This run uses the IHP SG13G2 PDK with a modified .lib file. The gates' delay, capacitance and power values were changed, so the results differ from those of the original IHP SG13G2. The other PDK files (.lef, .gds, wire RC) are unchanged.

===== src/rtl/add_sub_seq.sv =====
// add_sub_seq: chunk-serial adder/subtractor.
// Each RUN cycle adds one CHUNK-bit slice of the latched operands (LSB slice
// first) and rolls the carry forward. S, Cout, Ovf and Zero are loaded together
// on the edge that finishes the last slice, and they hold until the next
// completion. WIDTH must be a multiple of CHUNK.
module add_sub_seq #(
    parameter int WIDTH = 8,
    parameter int CHUNK = 4
) (
    input  logic             Clk,
    input  logic             Rst_n,
    input  logic             Start,
    input  logic [WIDTH-1:0] A,
    input  logic [WIDTH-1:0] B,
    input  logic             Sel,
    output logic             Busy,
    output logic             Done,
    output logic [WIDTH-1:0] S,
    output logic             Cout,
    output logic             Ovf,
    output logic             Zero
);

    localparam int NCH = WIDTH / CHUNK;
    localparam int IW  = (NCH > 1) ? $clog2(NCH) : 1;
    localparam logic [IW-1:0] IDX_ONE  = IW'(1);
    localparam logic [IW-1:0] IDX_LAST = IW'(NCH - 1);

    typedef enum logic [1:0] {
        ST_IDLE = 2'd0,
        ST_RUN  = 2'd1,
        ST_DONE = 2'd2
    } state_t;

    state_t           state_r;
    logic [WIDTH-1:0] a_r;
    logic [WIDTH-1:0] b_r;
    logic             sel_r;
    logic             carry_r;
    logic [IW-1:0]    idx_r;
    logic [WIDTH-1:0] acc_r;
    logic             busy_r;
    logic             done_r;
    logic [WIDTH-1:0] s_r;
    logic             cout_r;
    logic             ovf_r;
    logic             zero_r;

    logic [CHUNK-1:0] a_chunk_s;
    logic [CHUNK-1:0] b_chunk_s;
    logic [CHUNK-1:0] csum_s;
    logic             cin_top_s;
    logic             cout_s;
    logic [WIDTH-1:0] chunk_ext_s;
    logic [WIDTH-1:0] acc_next_s;

    // Select the current slice. The operand registers shift right each RUN
    // cycle, so the active slice is always in the low bits. B is inverted for
    // subtraction; the +1 comes from the carry register being preset to Sel.
    always_comb begin
        a_chunk_s = a_r[CHUNK-1:0];
        if (sel_r) begin
            b_chunk_s = ~b_r[CHUNK-1:0];
        end else begin
            b_chunk_s = b_r[CHUNK-1:0];
        end
    end

    // Ripple-add one slice. The loop also records the carry into the slice's
    // top bit. On the last slice that bit is the MSB, and the overflow flag
    // needs the carry into it.
    always_comb begin
        logic c_v;
        c_v       = carry_r;
        csum_s    = {CHUNK{1'b0}};
        cin_top_s = 1'b0;
        for (int j = 0; j < CHUNK; j++) begin
            cin_top_s = c_v;
            csum_s[j] = a_chunk_s[j] ^ b_chunk_s[j] ^ c_v;
            c_v       = (a_chunk_s[j] & b_chunk_s[j]) | (c_v & (a_chunk_s[j] ^ b_chunk_s[j]));
        end
        cout_s = c_v;
    end

    // Shift each new slice sum in at the top of the accumulator. After NCH
    // slices the accumulator holds the whole result in its correct bit order.
    always_comb begin
        chunk_ext_s = WIDTH'(csum_s);
        acc_next_s  = (acc_r >> CHUNK) | (chunk_ext_s << (WIDTH - CHUNK));
    end

    // Control FSM with the datapath registers and registered status outputs.
    always_ff @(posedge Clk or negedge Rst_n) begin
        if (!Rst_n) begin
            state_r <= ST_IDLE;
            a_r     <= {WIDTH{1'b0}};
            b_r     <= {WIDTH{1'b0}};
            sel_r   <= 1'b0;
            carry_r <= 1'b0;
            idx_r   <= {IW{1'b0}};
            acc_r   <= {WIDTH{1'b0}};
            busy_r  <= 1'b0;
            done_r  <= 1'b0;
            s_r     <= {WIDTH{1'b0}};
            cout_r  <= 1'b0;
            ovf_r   <= 1'b0;
            zero_r  <= 1'b0;
        end else begin
            case (state_r)
                ST_IDLE: begin
                    done_r <= 1'b0;
                    if (Start) begin
                        a_r     <= A;
                        b_r     <= B;
                        sel_r   <= Sel;
                        carry_r <= Sel;
                        idx_r   <= {IW{1'b0}};
                        acc_r   <= {WIDTH{1'b0}};
                        busy_r  <= 1'b1;
                        state_r <= ST_RUN;
                    end else begin
                        busy_r  <= 1'b0;
                        state_r <= ST_IDLE;
                    end
                end
                ST_RUN: begin
                    a_r     <= a_r >> CHUNK;
                    b_r     <= b_r >> CHUNK;
                    carry_r <= cout_s;
                    acc_r   <= acc_next_s;
                    idx_r   <= idx_r + IDX_ONE;
                    if (idx_r == IDX_LAST) begin
                        busy_r  <= 1'b0;
                        done_r  <= 1'b1;
                        s_r     <= acc_next_s;
                        cout_r  <= cout_s;
                        ovf_r   <= cin_top_s ^ cout_s;
                        zero_r  <= (acc_next_s == {WIDTH{1'b0}});
                        state_r <= ST_DONE;
                    end else begin
                        busy_r  <= 1'b1;
                        state_r <= ST_RUN;
                    end
                end
                ST_DONE: begin
                    done_r  <= 1'b0;
                    busy_r  <= 1'b0;
                    state_r <= ST_IDLE;
                end
                default: begin
                    done_r  <= 1'b0;
                    busy_r  <= 1'b0;
                    state_r <= ST_IDLE;
                end
            endcase
        end
    end

    assign Busy = busy_r;
    assign Done = done_r;
    assign S    = s_r;
    assign Cout = cout_r;
    assign Ovf  = ovf_r;
    assign Zero = zero_r;

endmodule


===== config.mk =====
export PLATFORM = ihp-sg13g2
export DESIGN_NAME = add_sub_seq
export DESIGN_NICKNAME = d
export VERILOG_FILES = /design/src/rtl/add_sub_seq.sv
export SDC_FILE = /design/constraint.sdc
export NUM_CORES = 1
export LEC_CHECK = 0
export BUFFER_PORTS_ARGS = -buffer_cell sg13g2_buf_2
export CAP_MARGIN = 20
export CORE_MARGIN = 20
export CORE_UTILIZATION = 40
export DETAILED_ROUTE_END_ITERATION = 10
export LIB_FILES = /design/modified/sg13g2_stdcell_typ_1p20V_25C.lib
export MAX_ROUTING_LAYER = Metal4
export SLEW_MARGIN = 20
export SYNTH_ARGS = -nofsm -noshare
export SYNTH_HDL_FRONTEND = slang
export SYNTH_SLANG_ARGS = --single-unit

===== constraint.sdc =====
create_clock -name Clk -period 2.48 [get_ports Clk]
set_input_delay 0.248 -clock Clk [delete_from_list [all_inputs] [get_ports Clk]]
set_output_delay 0.248 -clock Clk [all_outputs]
set_load 0.02 [all_outputs]

===== ihp-sg13g2_excerpts/config.mk =====
# Some lines of ihp-sg13g2/config.mk
# A value set with ?= is a default, which the design's own settings replace.
export DONT_USE_CELLS += \
sg13g2_lgcp_1 \
sg13g2_sighold \
sg13g2_slgcp_1 \
sg13g2_dfrbp_2
export IO_PLACER_V ?= Metal2
export IO_PLACER_H ?= Metal3
export MIN_ROUTING_LAYER    ?= Metal2
export MAX_ROUTING_LAYER    ?= Metal5

===== ihp-sg13g2_excerpts/tech.lef =====
# Some lines of ihp-sg13g2/lef/sg13g2_tech.lef
LAYER Metal2
  TYPE ROUTING ;
  DIRECTION VERTICAL ;
  PITCH 0.48 ;
  WIDTH 0.20 ;
END Metal2
LAYER Metal3
  TYPE ROUTING ;
  DIRECTION HORIZONTAL ;
  PITCH 0.42 ;
  WIDTH 0.20 ;
END Metal3
LAYER Metal4
  TYPE ROUTING ;
  DIRECTION VERTICAL ;
  PITCH 0.48 ;
  WIDTH 0.20 ;
END Metal4
LAYER Metal5
  TYPE ROUTING ;
  DIRECTION HORIZONTAL ;
  PITCH 0.42 ;
  WIDTH 0.20 ;
END Metal5
# Some lines of ihp-sg13g2/lef/sg13g2_stdcell.lef
SITE CoreSite
  CLASS CORE ;
  SIZE 0.48 BY 3.78 ;
END CoreSite

===== ihp-sg13g2_excerpts/setRC.tcl =====
# Some lines of ihp-sg13g2/setRC.tcl
# Resistance in kohm and capacitance in pF, per um of wire. Final timing uses extracted values instead.
set_layer_rc -layer Metal2 -resistance 2.53519E-03 -capacitance 1.69121E-04
set_layer_rc -layer Metal3 -resistance 1.54329E-03 -capacitance 1.82832E-04
set_layer_rc -layer Metal4 -resistance 6.31424E-04 -capacitance 1.66454E-04
set_layer_rc -layer Metal5 -resistance 6.84051E-04 -capacitance 8.57431E-05
set_wire_rc -signal -resistance 2.07259E-03 -capacitance 1.73072E-04
set_wire_rc -clock -resistance 2.48603E-03 -capacitance 1.44812E-04

===== ihp-sg13g2_excerpts/modified/cells.lib =====
/* modified .lib (not the original values) */
/* An excerpt, not the whole library; the values are the modified ones that the flow read. Cells:
   for some kinds of gate, the type with the most total area after synthesis of run 1. It also
   covers part of the worst setup path after synthesis of run 1. Delay tables are given for some
   arcs of that path, cut to the rows and columns near its slews and loads. Where several tables fit
   an arc's edges, the slowest sets its delay; tables that set no delay on this path are left out.
   Further tables are examples, with their first few index points only. Everything else is left out.
   */
/* /design/modified/sg13g2_stdcell_typ_1p20V_25C.lib (modified) */
library (sg13g2_stdcell_typ_1p20V_25C) {
  delay_model : table_lookup;
  capacitive_load_unit (1,pf);
  leakage_power_unit : "1pW";
  time_unit : "1ns";
  voltage_unit : "1V";
  nom_voltage : 1.2;
  power_lut_template (POWER_7x7ds1) {
    variable_1 : input_transition_time;
    variable_2 : total_output_net_capacitance;
  }
  lu_table_template (TIMING_DELAY_7x7ds1) {
    variable_1 : input_net_transition;
    variable_2 : total_output_net_capacitance;
  }
  power_lut_template (passive_POWER_7x1ds1) {
    variable_1 : input_transition_time;
  }
  cell (sg13g2_a22oi_1) {
    area : 10.8486;
    cell_leakage_power : 183.302;
    pin (Y) {
      direction : "output";
      function : "!((A1*A2)+(B1*B2))";
      timing () {
        related_pin : "A2";
        timing_sense : negative_unate;
        timing_type : combinational;
        when : "(A1 * B1)";
        cell_fall (TIMING_DELAY_7x7ds1) {
          index_1 ("0.0186, 0.0966, 0.174");
          index_2 ("0.001, 0.0234");
          values ( \
            "0.0837014, 0.247999", \
            "0.135928, 0.312583", \
            "0.171459, 0.369085" \
          );
        }
      }
      internal_power () {
        related_pin : "B2";
        rise_power (POWER_7x7ds1) {
          index_1 ("0.0186, 0.0966");
          index_2 ("0.001, 0.0234, 0.039");
          values ( \
            "0.00216907, 0.00237389, 0.002364", \
            "0.0019471, 0.00218435, 0.00223499" \
          );
        }
      }
    }
    pin (A1) {
      direction : "input";
      capacitance : 0.00245185;
    }
    pin (A2) {
      direction : "input";
      capacitance : 0.0024456;
    }
    pin (B1) {
      direction : "input";
      capacitance : 0.00239992;
    }
    pin (B2) {
      direction : "input";
      capacitance : 0.00238216;
    }
  }
  cell (sg13g2_and2_1) {
    area : 9.072;
    cell_leakage_power : 111.464;
    pin (X) {
      direction : "output";
      function : "(A*B)";
      timing () {
        related_pin : "A";
        timing_sense : positive_unate;
        timing_type : combinational;
        cell_rise (TIMING_DELAY_7x7ds1) {
          index_1 ("0.0186, 0.0966, 0.174");
          index_2 ("0.001, 0.0234");
          values ( \
            "0.0603307, 0.122925", \
            "0.0896234, 0.153103", \
            "0.108846, 0.173077" \
          );
        }
      }
    }
    pin (A) {
      direction : "input";
      capacitance : 0.00193235;
    }
    pin (B) {
      direction : "input";
      capacitance : 0.00192745;
    }
  }
  cell (sg13g2_buf_1) {
    area : 7.2576;
    cell_leakage_power : 136.793;
    pin (X) {
      direction : "output";
      function : "A";
    }
    pin (A) {
      direction : "input";
      capacitance : 0.00192388;
    }
  }
  cell (sg13g2_buf_4) {
    area : 14.5152;
    pin (X) {
      direction : "output";
      function : "A";
      timing () {
        related_pin : "A";
        timing_sense : positive_unate;
        timing_type : combinational;
        cell_rise (TIMING_DELAY_7x7ds1) {
          index_1 ("0.0186, 0.0966, 0.174");
          index_2 ("0.001, 0.0936");
          values ( \
            "0.0807835, 0.166978", \
            "0.128321, 0.215864", \
            "0.161959, 0.252321" \
          );
        }
      }
    }
    pin (A) {
      direction : "input";
      capacitance : 0.00314683;
    }
  }
  cell (sg13g2_dfrbpq_1) {
    area : 48.9888;
    cell_leakage_power : 638.145;
    pin (Q) {
      direction : "output";
      function : "IQ";
      timing () {
        related_pin : "CLK";
        timing_sense : non_unate;
        timing_type : rising_edge;
        cell_rise (TIMING_DELAY_7x7ds1) {
          index_1 ("0.0186, 0.0966");
          index_2 ("0.001, 0.0234");
          values ( \
            "0.234468, 0.332334", \
            "0.290824, 0.389553" \
          );
        }
      }
    }
    pin (CLK) {
      direction : "input";
      capacitance : 0.00240962;
      internal_power () {
        rise_power (passive_POWER_7x1ds1) {
          index_1 ("0.0186, 0.0966");
          values ( \
            "0.0128143, 0.0123662" \
          );
        }
      }
    }
    pin (D) {
      direction : "input";
      capacitance : 0.00123507;
    }
    pin (RESET_B) {
      direction : "input";
      capacitance : 0.00442539;
    }
    ff (IQ,IQN) {
      clear : "RESET_B'";
      clocked_on : "CLK";
      next_state : "D";
    }
  }
  cell (sg13g2_inv_1) {
    area : 5.4432;
    cell_leakage_power : 81.9042;
    pin (Y) {
      direction : "output";
      function : "!(A)";
      timing () {
        related_pin : "A";
        timing_sense : negative_unate;
        timing_type : combinational;
        cell_rise (TIMING_DELAY_7x7ds1) {
          index_1 ("0.0186, 0.0966, 0.174");
          index_2 ("0.001, 0.0234");
          values ( \
            "0.0296132, 0.122252", \
            "0.0573601, 0.183426", \
            "0.0712214, 0.231883" \
          );
        }
      }
    }
    pin (A) {
      direction : "input";
      capacitance : 0.0028101;
    }
  }
  cell (sg13g2_mux2_1) {
    area : 18.144;
    cell_leakage_power : 192.144;
    pin (X) {
      direction : "output";
      function : "(!S*A0)+(S*A1)";
      timing () {
        related_pin : "S";
        timing_sense : negative_unate;
        timing_type : combinational;
        when : "(A0 * !A1)";
        cell_fall (TIMING_DELAY_7x7ds1) {
          index_1 ("0.0186, 0.0966");
          index_2 ("0.001, 0.0234, 0.039");
          values ( \
            "0.141379, 0.208778, 0.245627", \
            "0.175432, 0.242757, 0.279731" \
          );
        }
      }
    }
    pin (A0) {
      direction : "input";
      capacitance : 0.00219663;
    }
    pin (A1) {
      direction : "input";
      capacitance : 0.00227884;
    }
    pin (S) {
      direction : "input";
      capacitance : 0.00398974;
    }
  }
  cell (sg13g2_nand2_1) {
    area : 7.2576;
    cell_leakage_power : 125.931;
    pin (Y) {
      direction : "output";
      function : "!(A*B)";
    }
    pin (A) {
      direction : "input";
      capacitance : 0.00202015;
    }
    pin (B) {
      direction : "input";
      capacitance : 0.00208468;
    }
  }
  cell (sg13g2_nand3_1) {
    area : 9.072;
    pin (Y) {
      direction : "output";
      function : "!(A*B*C)";
      timing () {
        related_pin : "C";
        timing_sense : negative_unate;
        timing_type : combinational;
        cell_rise (TIMING_DELAY_7x7ds1) {
          index_1 ("0.0186, 0.0966");
          index_2 ("0.001, 0.0234");
          values ( \
            "0.0326421, 0.0997299", \
            "0.0642237, 0.145176" \
          );
        }
      }
    }
    pin (A) {
      direction : "input";
      capacitance : 0.00201584;
    }
    pin (B) {
      direction : "input";
      capacitance : 0.00210664;
    }
    pin (C) {
      direction : "input";
      capacitance : 0.00208542;
    }
  }
  cell (sg13g2_nor2_1) {
    area : 7.2576;
    cell_leakage_power : 72.1434;
    pin (Y) {
      direction : "output";
      function : "!(A+B)";
    }
    pin (A) {
      direction : "input";
      capacitance : 0.0026758;
    }
    pin (B) {
      direction : "input";
      capacitance : 0.00256877;
    }
  }
  cell (sg13g2_nor2b_2) {
    area : 12.7008;
    pin (Y) {
      direction : "output";
      function : "!(A+!B_N)";
      timing () {
        related_pin : "B_N";
        timing_sense : positive_unate;
        timing_type : combinational;
        cell_rise (TIMING_DELAY_7x7ds1) {
          index_1 ("0.0966, 0.174");
          index_2 ("0.001, 0.0468, 0.078");
          values ( \
            "0.199359, 0.431137, 0.585179", \
            "0.242529, 0.475664, 0.629646" \
          );
        }
      }
    }
    pin (A) {
      direction : "input";
      capacitance : 0.00499105;
    }
    pin (B_N) {
      direction : "input";
      capacitance : 0.00235881;
    }
  }
  cell (sg13g2_o21ai_1) {
    area : 9.072;
    cell_leakage_power : 177.296;
    pin (Y) {
      direction : "output";
      function : "!((A1+A2)*B1)";
      timing () {
        related_pin : "A2";
        timing_sense : negative_unate;
        timing_type : combinational;
        cell_rise (TIMING_DELAY_7x7ds1) {
          index_1 ("0.0186, 0.0966, 0.174");
          index_2 ("0.001, 0.0234");
          values ( \
            "0.0719351, 0.266128", \
            "0.108114, 0.30995", \
            "0.133507, 0.352758" \
          );
        }
      }
      internal_power () {
        related_pin : "B1";
        rise_power (POWER_7x7ds1) {
          index_1 ("0.0186, 0.0966, 0.174");
          index_2 ("0.001, 0.0234");
          values ( \
            "0.00198506, 0.00258703", \
            "0.00180529, 0.00231037", \
            "0.00197909, 0.00214082" \
          );
        }
      }
    }
    pin (A1) {
      direction : "input";
      capacitance : 0.00333783;
    }
    pin (A2) {
      direction : "input";
      capacitance : 0.00330719;
    }
    pin (B1) {
      direction : "input";
      capacitance : 0.00317753;
    }
  }
  cell (sg13g2_or2_1) {
    area : 9.072;
    cell_leakage_power : 166.598;
    pin (X) {
      direction : "output";
      function : "(A+B)";
      timing () {
        related_pin : "A";
        timing_sense : positive_unate;
        timing_type : combinational;
        cell_rise (TIMING_DELAY_7x7ds1) {
          index_1 ("0.0186, 0.0966");
          index_2 ("0.001, 0.0234");
          values ( \
            "0.052421, 0.113777", \
            "0.0869833, 0.148826" \
          );
        }
      }
    }
    pin (A) {
      direction : "input";
      capacitance : 0.00229594;
    }
    pin (B) {
      direction : "input";
      capacitance : 0.00213632;
    }
  }
  cell (sg13g2_xnor2_1) {
    area : 14.5152;
    cell_leakage_power : 292.15;
    pin (Y) {
      direction : "output";
      function : "!(A^B)";
      timing () {
        related_pin : "A";
        timing_sense : non_unate;
        timing_type : combinational;
        cell_rise (TIMING_DELAY_7x7ds1) {
          index_1 ("0.0186, 0.0966");
          index_2 ("0.001, 0.0234");
          values ( \
            "0.070171, 0.240475", \
            "0.1057, 0.281972" \
          );
        }
      }
    }
    pin (A) {
      direction : "input";
      capacitance : 0.00387904;
    }
    pin (B) {
      direction : "input";
      capacitance : 0.00351093;
    }
  }
}

Results with the modified .lib:
# Word level (Yosys, flattened, before mapping)
# Cells that the tools add are included.
# classes
n_eq_ne	3
add_sub_neg	1
muxes	19
n_div	0
bitwise_logic	23
n_mul	0
shifts	0
n_reduce_logical	6
n_lt_le_gt_ge	0
# ops
cell	n
$pmux W8 S2	3
$mux W8	3
$xor A1 B1 Y1	9
$and A1 B1 Y1	8
$logic_not A8 Y1	1
$or A4 B8 Y8	1
$mux W1	7
$pmux W1 S2	3
$reduce_and A2 Y1	3
$mux W4	1
$ne A2 B2 Y1 const B	2
$not A4 Y4	1
$or A1 B1 Y1	4
$pmux W2 S2	1
$eq A2 B1 Y1 const B	1
$logic_not A2 Y1	1
$mux W2	1
$reduce_bool A2 Y1	1
$add A1 B1 Y1 const B	1
# word_totals
n_memories	0
inputBits	20
latch_bits	0
rom_bits	0
mem_bits_rw	0
word_cells	65
ff_bits	42
output_inout_bits	13

# Depth between registers and ports, before layout
# Gate-level depths: netlist of run 1.
# depth
word_depth	12
mapped_depth	8
mapped_depth_nobuf	7

# Worst setup path after synthesis of run 1
# Ideal clock, no wire load.
# synth_timing
kind	flip-flop to flip-flop
start	reg b_r[0]
end	reg zero_r (netlist: Zero)
arrival_time_ns	1.515
stages_incl_launch_ff	9
period_less_slack_ns	1.700
required_ns	2.295
setup_ns	0.185
n_path_buf	1
slack_ns	0.780
cell_sequence	dfrbpq_1 > nor2b_2 > a22oi_1 > o21ai_1 > buf_4 > mux2_1 > nand3_1 > xnor2_1 > a21o_1
# synth_between
elab_chain_len	12
elab_cells_between_ends	16
classes_between	mux (1); bitwise (14); reduce/logical (1)
# synth_lines
item	line	source
start: declaration	37	logic [WIDTH-1:0] b_r;
start signal: assignment	97	b_r <= {WIDTH{1'b0}};
start signal: assignment	128	b_r <= b_r >> CHUNK;
$not A4 Y4	63	b_chunk_s = ~b_r[CHUNK-1:0];
$mux W4 *	62	if (sel_r) begin
$xor A1 B1 Y1	79, 80	
$and A1 B1 Y1	80	c_v = (a_chunk_s[j] & b_chunk_s[j]) | (c_v & (a_chunk_s[j] ^ b_chunk_s[j]));
$or A1 B1 Y1	80	
$and A1 B1 Y1	80	
$or A1 B1 Y1	80	
$and A1 B1 Y1	80	
$or A1 B1 Y1	80	
$xor A1 B1 Y1	79	csum_s[j] = a_chunk_s[j] ^ b_chunk_s[j] ^ c_v;
$or A4 B8 Y8 *	89	acc_next_s = (acc_r >> CHUNK) | (chunk_ext_s << (WIDTH - CHUNK));
$logic_not A8 Y1 *	138	zero_r <= (acc_next_s == {WIDTH{1'b0}});
end signal: assignment	138	
end: declaration	47	logic zero_r;
# Mark *: on every way between the ends. The rest lies on a longest branch, timed or not.
# A chain may end at the register's enable or synchronous reset.

# Worst setup path after layout of run 1
# layout_timing
start	reg sel_r
end	reg carry_r
# layout_between
elab_chain_len	11
elab_cells_between_ends	18
classes_between	mux (2); bitwise (16)
# layout_lines
item	line	source
start: declaration	38	logic sel_r;
start signal: assignment	115	sel_r <= Sel;
$mux W4 *	62	
$xor A1 B1 Y1	80	
$and A1 B1 Y1	80	
$or A1 B1 Y1	80	
$and A1 B1 Y1	80	
$or A1 B1 Y1	80	
$and A1 B1 Y1	80	
$or A1 B1 Y1	80	
$and A1 B1 Y1	80	
$or A1 B1 Y1 *	80	
$pmux W1 S2 *	109	case (state_r)
end signal: assignment	116	carry_r <= Sel;
end signal: assignment	129	carry_r <= cout_s;
end: declaration	39	logic carry_r;
# Marks and branches as above.

# The excerpt's cells in the synthesized netlist of run 1
# synth_cells_by_type
cell	n	area_um2
dfrbpq_1	37	1812.6
o21ai_1	27	244.9
a22oi_1	19	206.1
nand2_1	23	166.9
mux2_1	7	127.0
xnor2_1	6	87.1
buf_1	9	65.3
nor2_1	9	65.3
inv_1	10	54.4
and2_1	4	36.3
buf_4	2	29.0
nor2b_2	2	25.4
nand3_1	2	18.1
or2_1	2	18.1
types not in the excerpt (12)	35	390.1
total	194	3346.8

# Worst setup path after synthesis of run 1, arc by arc
# Ideal clock, no wire load.
# synth_path_start
kind	flip-flop to flip-flop
launch_clk_at_ns	0.0000
# synth_arcs
cell	pins	edges	input_slew_ns	load_pF	arc_delay_ns	t_out_ns
dfrbpq_1	CLK -> Q	rise -> rise	0.0000	0.0146	0.2801	0.2801
nor2b_2	B_N -> Y	rise -> rise	0.1038	0.0051	0.2243	0.5044
a22oi_1	A2 -> Y	rise -> fall	0.0895	0.0031	0.1478	0.6523
o21ai_1	A2 -> Y	fall -> rise	0.0990	0.0033	0.1295	0.7818
buf_4	A -> X	rise -> rise	0.0988	0.0267	0.1536	0.9354
mux2_1	S -> X	rise -> fall	0.0528	0.0020	0.1593	1.0948
nand3_1	C -> Y	fall -> rise	0.0336	0.0039	0.0478	1.1425
xnor2_1	A -> Y	rise -> rise	0.0410	0.0091	0.1428	1.2853
a21o_1	A1 -> X	rise -> rise	0.1444	0.0012	0.2302	1.5155
# synth_path_end
arrival_time_ns	1.5155
required_ns	2.2952
slack_ns	0.7797

Results with the modified .lib:
==> results.ini, run 1 <==
[worst_setup_path]
r2r-start=sel_r
max_stage_delay_ps=370
path_max_fanout=8
critPathLaunchType=register
path_cells=nor2b_2, a22oi_1, o21ai_1, buf_1, o21ai_1, a221oi_1, inv_1, o21ai_1
reg2reg_to=carry_r
worst_path_max_delay_cell=dfrbpq_1
crit_arrival_ps=2070
r2r_slack_ps=460
cp_common_cell=o21ai_1
crit_type=reg -> reg
worstPathRequired_ps=2530
reg2regPathDepth=8
end_kind=register

[timing]
slew_violations=0
period_needed_ps=2020
report.final.setup_viol=0
drv_fanout=0
finalSetupTns_ps=0
hold_slack_ps=228
rsz0062_at_grt=false
slew_headroom_pct=81.7
hold_viol=0
worst_slack_ps=458
worst_pin_slew_ps=458
fin_crit_sh_pct=81.5
finalClockSkew_ps=2.96
max_freq_ghz=0.495

[final_layout]
layout-drive-gt1-share_pct=17.6
nNetsFinal=264
antenna_cells=0
areaGrowthSynthToFinish_pct=14.1
final_cells=245
utilization_pct=48.2
design_area_um2=3820

[clock_tree]
cts_made_buffers=9
worst_skew_pair.late_latency_ps=250
htree_levels=3
hold_buffers=0
cts_setup_buffers=0
cts_tree=built
cts-root-buf=buf_4
clkSinkCount=37
clockBufferDepth=2
cts.reportedPaths.clkPinSlew_ps=50
cts_resized=0

[yosys]
ys_ff_latch=37
netlist_area_um2=3350
yosysUniqueCellTypes=26
synth-seq-area-share_pct=54.2
syn_area_per_cell_um2=17.3
synth_nets=214
synth_cells=194
synth_warnings=1

[drt]
dr.pass1.iters=4
routed_wirelength_um=5750
viasPerCell=6.02
dr.first_iter.drc_count=64
wl_per_cell_um=23.5
drtAntennaViolNets=0
route.vias.total=1475
drc=0

[die]
ios=33
fp.coreArea_um2=7930
rows=23
die-width_um=131
fp.dieArea_um2=17300
nWellTaps=0
initial_core_util_pct=42.2
dieHeight_um=131

[pwr]
leakagePower_nw=318
power_mw=2.51
ir_worst_vdd_v=0.00489
power.density_nw_per_um2=658

[worst_hold_path]
min_path_cells=2
hp-class=in -> reg
hold_start=Sel
worstHoldEndpoint=sel_r

[placement]
io_buffers=32
dp.cells=233
gp_congestion=0.639
placed_area_um2=3670
preCtsSetupSlack_ps=476
dp_hpwl_um=4440

[global_routing]
track_usage_pct=6.61
grt_max_degree=9
grt_pass1_vias=1496
antenna_found_initial=0
grt_remaining_overflow=0
grt_pass1_wl_um=8980

[job]
maxCapViolations=0

[run_status]
outcome=finished, final reports clean

-- critical path, delay by kind of cell (launching register included) --
| family | cells | cell delay, ps |
|---|---|---|
| buffers and inverters | 2 | 350 |
| AOI/OAI and AO/OA | 5 | 830 |
| and+or+nand+nor | 1 | 280 |
| DFF | 1 | 370 |
-- registers in the layout (all words and copies together), names as in the netlist --
register / count
S: 8
a_r: 8
b_r: 8
acc_r: 4
state_r: 2
Cout: 1
Done: 1
Ovf: 1
Zero: 1
carry_r: 1
idx_r: 1
sel_r: 1
-- logic make-up after synthesis --
logic type             count (synthesis)  synth area share (%)
buffers and inverters                 22                  4.72
XOR/XNOR                              10                  4.34
multiplexers                           7                  3.79
flip-flops                            37                  54.2
AND/OR/NAND/NOR                       59                  15.2
AO/OA/AOI/OAI                         59                  17.8
-- synthesized netlist by cell type --
cell	n	share of area (%)
nor4_1	1	0.33
buf_4	2	0.87
a21oi_1	7	1.9
a21o_1	4	1.5
a22oi_1	19	6.2
xor2_1	4	1.7
nand3b_1	4	1.5
buf_1	9	2.0
nor2_1	9	2.0
and3_1	1	0.38
a221oi_1	2	0.87
buf_2	1	0.27
o21ai_1	27	7.3
and2_1	4	1.1
and4_1	1	0.43
nand2b_1	6	1.6
nor2b_1	1	0.27
xnor2_1	6	2.6
nor2b_2	2	0.76
nor3_1	3	0.81
inv_1	10	1.6
or2_1	2	0.54
dfrbpq_1	37	54
nand2_1	23	5.0
nand3_1	2	0.54
mux2_1	7	3.8
-- cell type report --
class / instances / area, µm²
Clock buffer: 9 / 131
Clock inverter: 3 / 16.3
Fill cell: 483 / 4110
Inverter: 10 / 54.4
Multi-Input combinational cell: 135 / 1380
Sequential cell: 37 / 1810
Timing Repair Buffer: 51 / 428
-- layer usage --
metal	global-route usage, %	wire length [µm]
Metal2	10.2	2760
Metal3	8.86	2890
Metal5	-	0
Metal4	0	95
-- how the worst max path moves through the flow --
stage,startpoint,endpoint,slack (ps),depth (start not counted)
6_report,sel_r,carry_r,460,8
5_1_grt,sel_r,Zero,300,8
4_1_cts,sel_r,carry_r,480,8
3_5_place_dp,sel_r,carry_r,480,8
3_3_place_gp,sel_r,carry_r,550,8
2_1_floorplan,b_r[0],Zero,780,8
-- layout by cell type (no fill, tap or decap), types with 2 or more instances in the layout --
master | synthesis | final
or2_1 | 2 | 2
nand2_1 | 23 | 23
a21oi_1 | 7 | 7
xor2_1 | 4 | 4
nand2b_1 | 6 | 6
nand3b_1 | 4 | 4
nor2b_2 | 2 | 2
xnor2_1 | 6 | 6
inv_1 | 10 | 13
a221oi_1 | 2 | 2
mux2_1 | 7 | 7
buf_1 | 9 | 19
dfrbpq_1 | 37 | 37
a22oi_1 | 19 | 19
and2_1 | 4 | 4
nor2_1 | 9 | 9
buf_4 | 2 | 9
nand3_1 | 2 | 2
buf_2 | 1 | 32
o21ai_1 | 27 | 27
a21o_1 | 4 | 4
nor3_1 | 3 | 3
-- report_power, final --
part           internal (mW)  total [mW]  switching [mW]
logic                  0.358       0.780           0.421
clock network          0.141       0.263           0.121
registers               1.35        1.47           0.119
total                   1.85        2.51           0.661
(Power assumes the default switching activity.)
==> inputs of run 2 (changes only) <==
clock period = 1.8 ns   (was 2.48 ns; I/O delays follow)
Results with the modified .lib:
==> run 2 against run 1 <==
- sequential share of layout area down 1.5 points
- highest routed layer unchanged
- critical path type unchanged
- critical path depth up 2
- clock skew down 0.52 ps
- cell area up 3.3%
- worst hold slack worse by 65 ps
- combinational power up 59%
- fmax up 12%
==> results.ini, run 2 (synthesis results as in run 1) <==
[worst_setup_path]
crit_type=reg -> reg
crit_arrival_ps=1870  ; -200 ps
critical_path.startpoint=sel_r
cp_top_family=compound AO/OA/AOI/OAI gates
cp_common_cell=buf_2
path_max_fanout=6  ; -2
cp_num_buf_inv=3  ; +1
worst_path_max_delay_cell=dfrbpq_1
critPathLaunchType=register
r2r-start=sel_r
end_kind=register
max_stage_delay_ps=280  ; -90 ps
worstPathRequired_ps=1870  ; -660 ps
path_cells=buf_2, xor2_1, a21oi_2, o21ai_1, buf_2, buf_1, nand3b_1, nand3_1, xnor2_1, a21o_1

[timing]
drv_fanout=0  ; unchanged
rsz0062_at_grt=true
max_freq_ghz=0.556  ; +12%
slew_headroom_pct=84.7  ; +2.9 points
finalClockSkew_ps=2.45  ; -0.518 ps
worst_pin_slew_ps=384  ; -74.0 ps
fin_crit_sh_pct=99.9  ; +18 points
hold_viol=0  ; unchanged
worst_slack_ps=0.947  ; -457 ps
report.final.setup_viol=0  ; unchanged
period_needed_ps=1800  ; -223 ps
slew_violations=0  ; unchanged

[placement]
placed_area_um2=3760  ; +2.3%
preCtsSetupSlack_ps=9.16  ; -466 ps
dp_hpwl_um=4560  ; +2.7%
dp.cells=244  ; +4.7%
io_buffers=32  ; unchanged
gp_congestion=0.632  ; -1.2%

[pwr]
p_int_mw=2.65  ; +43%
pwr-share-clk_pct=10.1  ; -0.4 points
ir_worst_vdd_v=0.00653  ; +34%
swShare_pct=26.6  ; +0.27 points
power_mw=3.61  ; +44%
p_sw_mw=0.960  ; +45%
pwr-share-seq_pct=55.7  ; -2.8 points
leakagePower_nw=311  ; -2.0%
comb_power_share_pct=34.2  ; +3.2 points
power.density_nw_per_um2=916  ; +39%

[drt]
metal2_length_um=3080  ; +12%
wl_per_cell_um=23.5  ; +0.26%
route.metal3.wl_um=2760  ; -4.4%
viasPerCell=5.90  ; -2.0%
route.vias.total=1516  ; +2.8%
dr.pass1.iters=4  ; unchanged
drc=0  ; unchanged
dr.first_iter.drc_count=63  ; -1.6%
drtAntennaViolNets=0  ; unchanged
wl_metal4_um=199  ; +110%
routed_wirelength_um=6050  ; +5.2%

[clock_tree]
clockBufferDepth=2  ; unchanged
worst_skew_pair.late_latency_ps=250  ; about the same
htree_levels=3  ; unchanged
cts_tree=built
clkSinkCount=37  ; unchanged
cts_made_buffers=9  ; unchanged
cts-root-buf=buf_4
cts.reportedPaths.clkPinSlew_ps=40  ; about the same

[die]
fp.dieArea_um2=17300  ; unchanged
ios=33  ; unchanged
nWellTaps=0  ; unchanged
die-width_um=131  ; unchanged
dieHeight_um=131  ; unchanged
fp.coreArea_um2=7930  ; unchanged
rows=23  ; unchanged
initial_core_util_pct=42.2  ; unchanged

[final_layout]
antenna_cells=0  ; unchanged
design_area_um2=3940  ; +3.3%
layout-drive-gt1-share_pct=19.8  ; +2.3 points
final_cell_mix=dfrbpq_1 (36), buf_2 (36), o21ai_1 (27), buf_1 (26), nand2_1 (23)
final_cells=257  ; +4.9%
areaGrowthSynthToFinish_pct=17.8
nNetsFinal=276  ; +4.5%

[global_routing]
track_usage_pct=7.00  ; +0.39 points
antenna_found_initial=0  ; unchanged
grt_max_degree=9  ; unchanged
grt_pass1_vias=1558  ; +4.1%
grt_remaining_overflow=0  ; unchanged
grt_pass1_wl_um=9430  ; +5.1%

[run_status]
outcome=finished, final reports clean

[worst_hold_path]
hold_start=Sel
hp-class=in -> reg

[job]
maxCapViolations=0  ; unchanged

==> run 2: repair_timing <==
item	4_1_cts	5_1_grt
gates resized for setup	0	6
setup buffers	0	1
endpoints found under the setup margin	0	6
hold buffers	0	0
==> run 2: final timing paths <==
| kind | to | slack, ps | depth (start not counted) |
|---|---|---|---|
| worst max-delay path | Zero | 0.9 | 10 |
| worst min-delay path | sel_r | 160 | 2 |
| worst max register to register | Zero | 0.9 | 10 |
| worst min register to register | Cout | 410 | 2 |
| max in group asynchronous | Zero | 1030 | 3 |
| min in group asynchronous | acc_r[7] | 420 | 2 |
==> run 2: power groups by stage <==
stage / Clock (mW) / Sequential, mW / Combinational [mW]
after global placement: 0 / 2.02 / 1.16
after CTS: 0.378 / 2.01 / 1.19
after floorplan: 0 / 2.04 / 0.768
final: 0.365 / 2.01 / 1.24
after detailed placement: 0 / 2.03 / 1.18
after global routing: 0.408 / 2.05 / 1.39
==> run 2: stage by stage <==
step	utilization, %	hold slack [ps]	TNS (ps)
finish	49.7	164	0
global route	49.7	146	-677
CTS	49.2	156	0
detailed placement	47.4	392	0
global placement	47.4	382	0
floorplan	-	326	0
==> run 2: worst register-to-register path, delay by kind of cell (launching register included) <==
family | cells | stage delay (ps)
AO/OA/AOI/OAI | 3 | 470
flip-flops | 1 | 280
AND/OR/NAND/NOR | 2 | 150
XOR/XNOR | 2 | 340
buffers and inverters | 3 | 390
==> run 2: layer usage <==
metal	share of wire (%)	vias to the layer above	track usage, %
Metal1	-	829	-
Metal2	51	657	11.5
Metal3	46	30	8.90
Metal4	3.3	0	0
Metal5	0	-	-
==> run 2: layout make-up <==
cell class | instances | area (µm²)
multi-input combinational | 135 | 1390
fill | 474 | 3980
inverter | 10 | 54.4
sequential | 37 | 1810
timing repair buffer | 63 | 539
clock buffer | 9 | 131
clock inverter | 3 | 16.3
==> inputs of run 3 (changes only) <==
--- a/constraint.sdc
+++ b/constraint.sdc
@@ -3,2 +3,2 @@
 set_output_delay 0.18 -clock Clk [all_outputs]
-set_load 0.02 [all_outputs]
+set_load 0.1 [all_outputs]
Results with the modified .lib:
==> run 3 against run 2 <==
- routed wire length is 0.25% higher
- global-route usage rose by 0.17 points
- cell area increased by 0.14%
- worst hold slack worse by 14 ps
- critical path depth fell by 1
- sequential share of layout area grew 0.074 points
- setup slack improved by 42 ps
==> results.ini, run 3 (synthesis results as in run 1) <==
[clock_tree]
cts_tree=built
hold_buffers=0  ; unchanged
htree_levels=3  ; unchanged
cts.reportedPaths.clkPinSlew_ps=40  ; about the same
worst_skew_pair.late_latency_ps=250  ; about the same
cts-root-buf=buf_4
clkSinkCount=37  ; unchanged
clockBufferDepth=2  ; unchanged
cts_made_buffers=9  ; unchanged

[final_layout]
nNetsFinal=277  ; +0.36%
layout-drive-gt1-share_pct=20.5  ; +0.70 points
final_common_cell=buf_2
fillers=463  ; -2.3%
final_cell_mix=buf_2 (36), dfrbpq_1 (33), o21ai_1 (27), buf_1 (27), nand2_1 (23)
areaGrowthSynthToFinish_pct=18.0
final_cells=258  ; +0.39%
antenna_cells=0  ; unchanged

[worst_setup_path]
crit_arrival_ps=1810  ; -60 ps
cp_num_buf_inv=3  ; unchanged
max_stage_delay_ps=300  ; +20 ps
reg2reg_to=carry_r
critical_path.startpoint=sel_r
critPathLaunchType=register
end_kind=register
reg2regPathDepth=9  ; -1
r2r_slack_ps=40  ; +40 ps
path_max_fanout=7  ; +1
worst_path_max_delay_cell=dfrbpq_2
crit_type=reg -> reg
r2r-start=sel_r
path_cells=nor2b_2, a22oi_1, o21ai_1, buf_2, buf_2, nor3_1, a221oi_1, inv_1, o21ai_1
cp_top_family=compound AO/OA/AOI/OAI gates
worstPathRequired_ps=1850  ; -20 ps

[die]
initial_core_util_pct=42.2  ; unchanged
dieHeight_um=131  ; unchanged
fp.dieArea_um2=17300  ; unchanged
fp.coreArea_um2=7930  ; unchanged
rows=23  ; unchanged
die-width_um=131  ; unchanged
ios=33  ; unchanged
nWellTaps=0  ; unchanged

[timing]
finalClockSkew_ps=3.85  ; +1.41 ps
worst_pin_slew_ps=321  ; -62.9 ps
worst_slack_ps=43.3  ; +42.4 ps
fin_crit_sh_pct=97.6  ; -2.4 points
hold_viol=0  ; unchanged
period_needed_ps=1760  ; -42.4 ps
report.final.setup_viol=0  ; unchanged
max_freq_ghz=0.569  ; +2.4%
slew_headroom_pct=87.2  ; +2.5 points
slew_violations=0  ; unchanged
drv_fanout=0  ; unchanged
rsz0062_at_grt=true

[global_routing]
antenna_found_initial=0  ; unchanged
busiest_layer=Metal2
grt_use_metal4_pct=0  ; unchanged
grt_remaining_overflow=0  ; unchanged
track_usage_pct=7.17  ; +0.17 points
gr-usage-metal2_pct=12.2  ; +0.71 points
grt_pass1_wl_um=9630  ; +2.1%
metal3_usage_pct=8.80  ; -0.10 points
grt_max_degree=9  ; unchanged
grt_pass1_vias=1588  ; +1.9%

[placement]
dp_hpwl_um=4610  ; +1.1%
dp.cells=244  ; unchanged
preCtsSetupSlack_ps=36.7  ; +27.5 ps
io_buffers=32  ; unchanged
gp_congestion=0.642  ; +1.7%

[drt]
dr.pass1.iters=4  ; unchanged
drc=0  ; unchanged
routed_wirelength_um=6060  ; +0.25%
wl_per_cell_um=23.5  ; -0.14%
metal2_length_um=3100  ; +0.39%
drtAntennaViolNets=0  ; unchanged
route.metal3.wl_um=2850  ; +3.0%
wl_metal4_um=119  ; -40%
route.vias.total=1526  ; +0.66%
viasPerCell=5.91  ; +0.27%
dr.first_iter.drc_count=78  ; +24%

[job]
maxCapViolations=0  ; unchanged

[run_status]
outcome=finished, final reports clean

[worst_hold_path]
min_path_cells=2  ; unchanged
worstHoldEndpoint=sel_r
hp-class=in -> reg
hold_start=Sel

[pwr]
leakagePower_nw=314  ; +0.96%
ir_worst_vdd_v=0.00641  ; -1.9%
power.density_nw_per_um2=1010  ; +9.8%

[run 3: stage by stage]
stage | total power [mW] | hold WS [ps] | utilization (%) | area, µm² | TNS [ps]
final | 3.97 | 150 | 49.8 | 3950 | 0
after global routing | 4.20 | 112 | 49.8 | 3950 | -281
after CTS | 3.95 | 135 | 49.2 | 3900 | 0
after detailed placement | 3.58 | 388 | 47.4 | 3760 | 0
after global placement | 3.57 | 381 | 47.4 | 3760 | 0
after floorplan | 3.17 | 326 | - | 3350 | 0
[run 3: worst max-delay path by stage]
stage / depth (start not counted) / endpoint / slack, ps
floorplan: 6 / Zero / 80
global placement: 9 / Ovf / 70
detailed placement: 9 / Ovf / 40
CTS: 10 / Ovf / 20
global route: 9 / Ovf / -70
finish: 9 / carry_r / 40
[run 3: metal layers]
layer	up-vias	part of all wire (%)
Metal4	0	2.0
Metal3	27	47
Metal1	833	-
Metal5	-	0
Metal2	666	51
[run 3: final cells by class]
cell class | count | area [µm²] | area share (%)
clock inverter | 3 | 16.3 | 0.413
sequential | 37 | 1820 | 46.1
inverter | 10 | 54.4 | 1.38
timing repair buffer | 64 | 546 | 13.8
multi-input combinational | 135 | 1380 | 35.0
clock buffer | 9 | 131 | 3.31
[run 3: power by group]
part	switching [mW]	internal, mW	total (mW)
Sequential	0.145	1.87	2.02
Combinational	0.992	0.601	1.59
Clock	0.167	0.195	0.362
[run 3: repair_timing]
action / 4_1_cts / 5_1_grt
endpoints found under the setup margin: 0 / 6
setup buffers: 0 / 2
resized for setup: 0 / 8
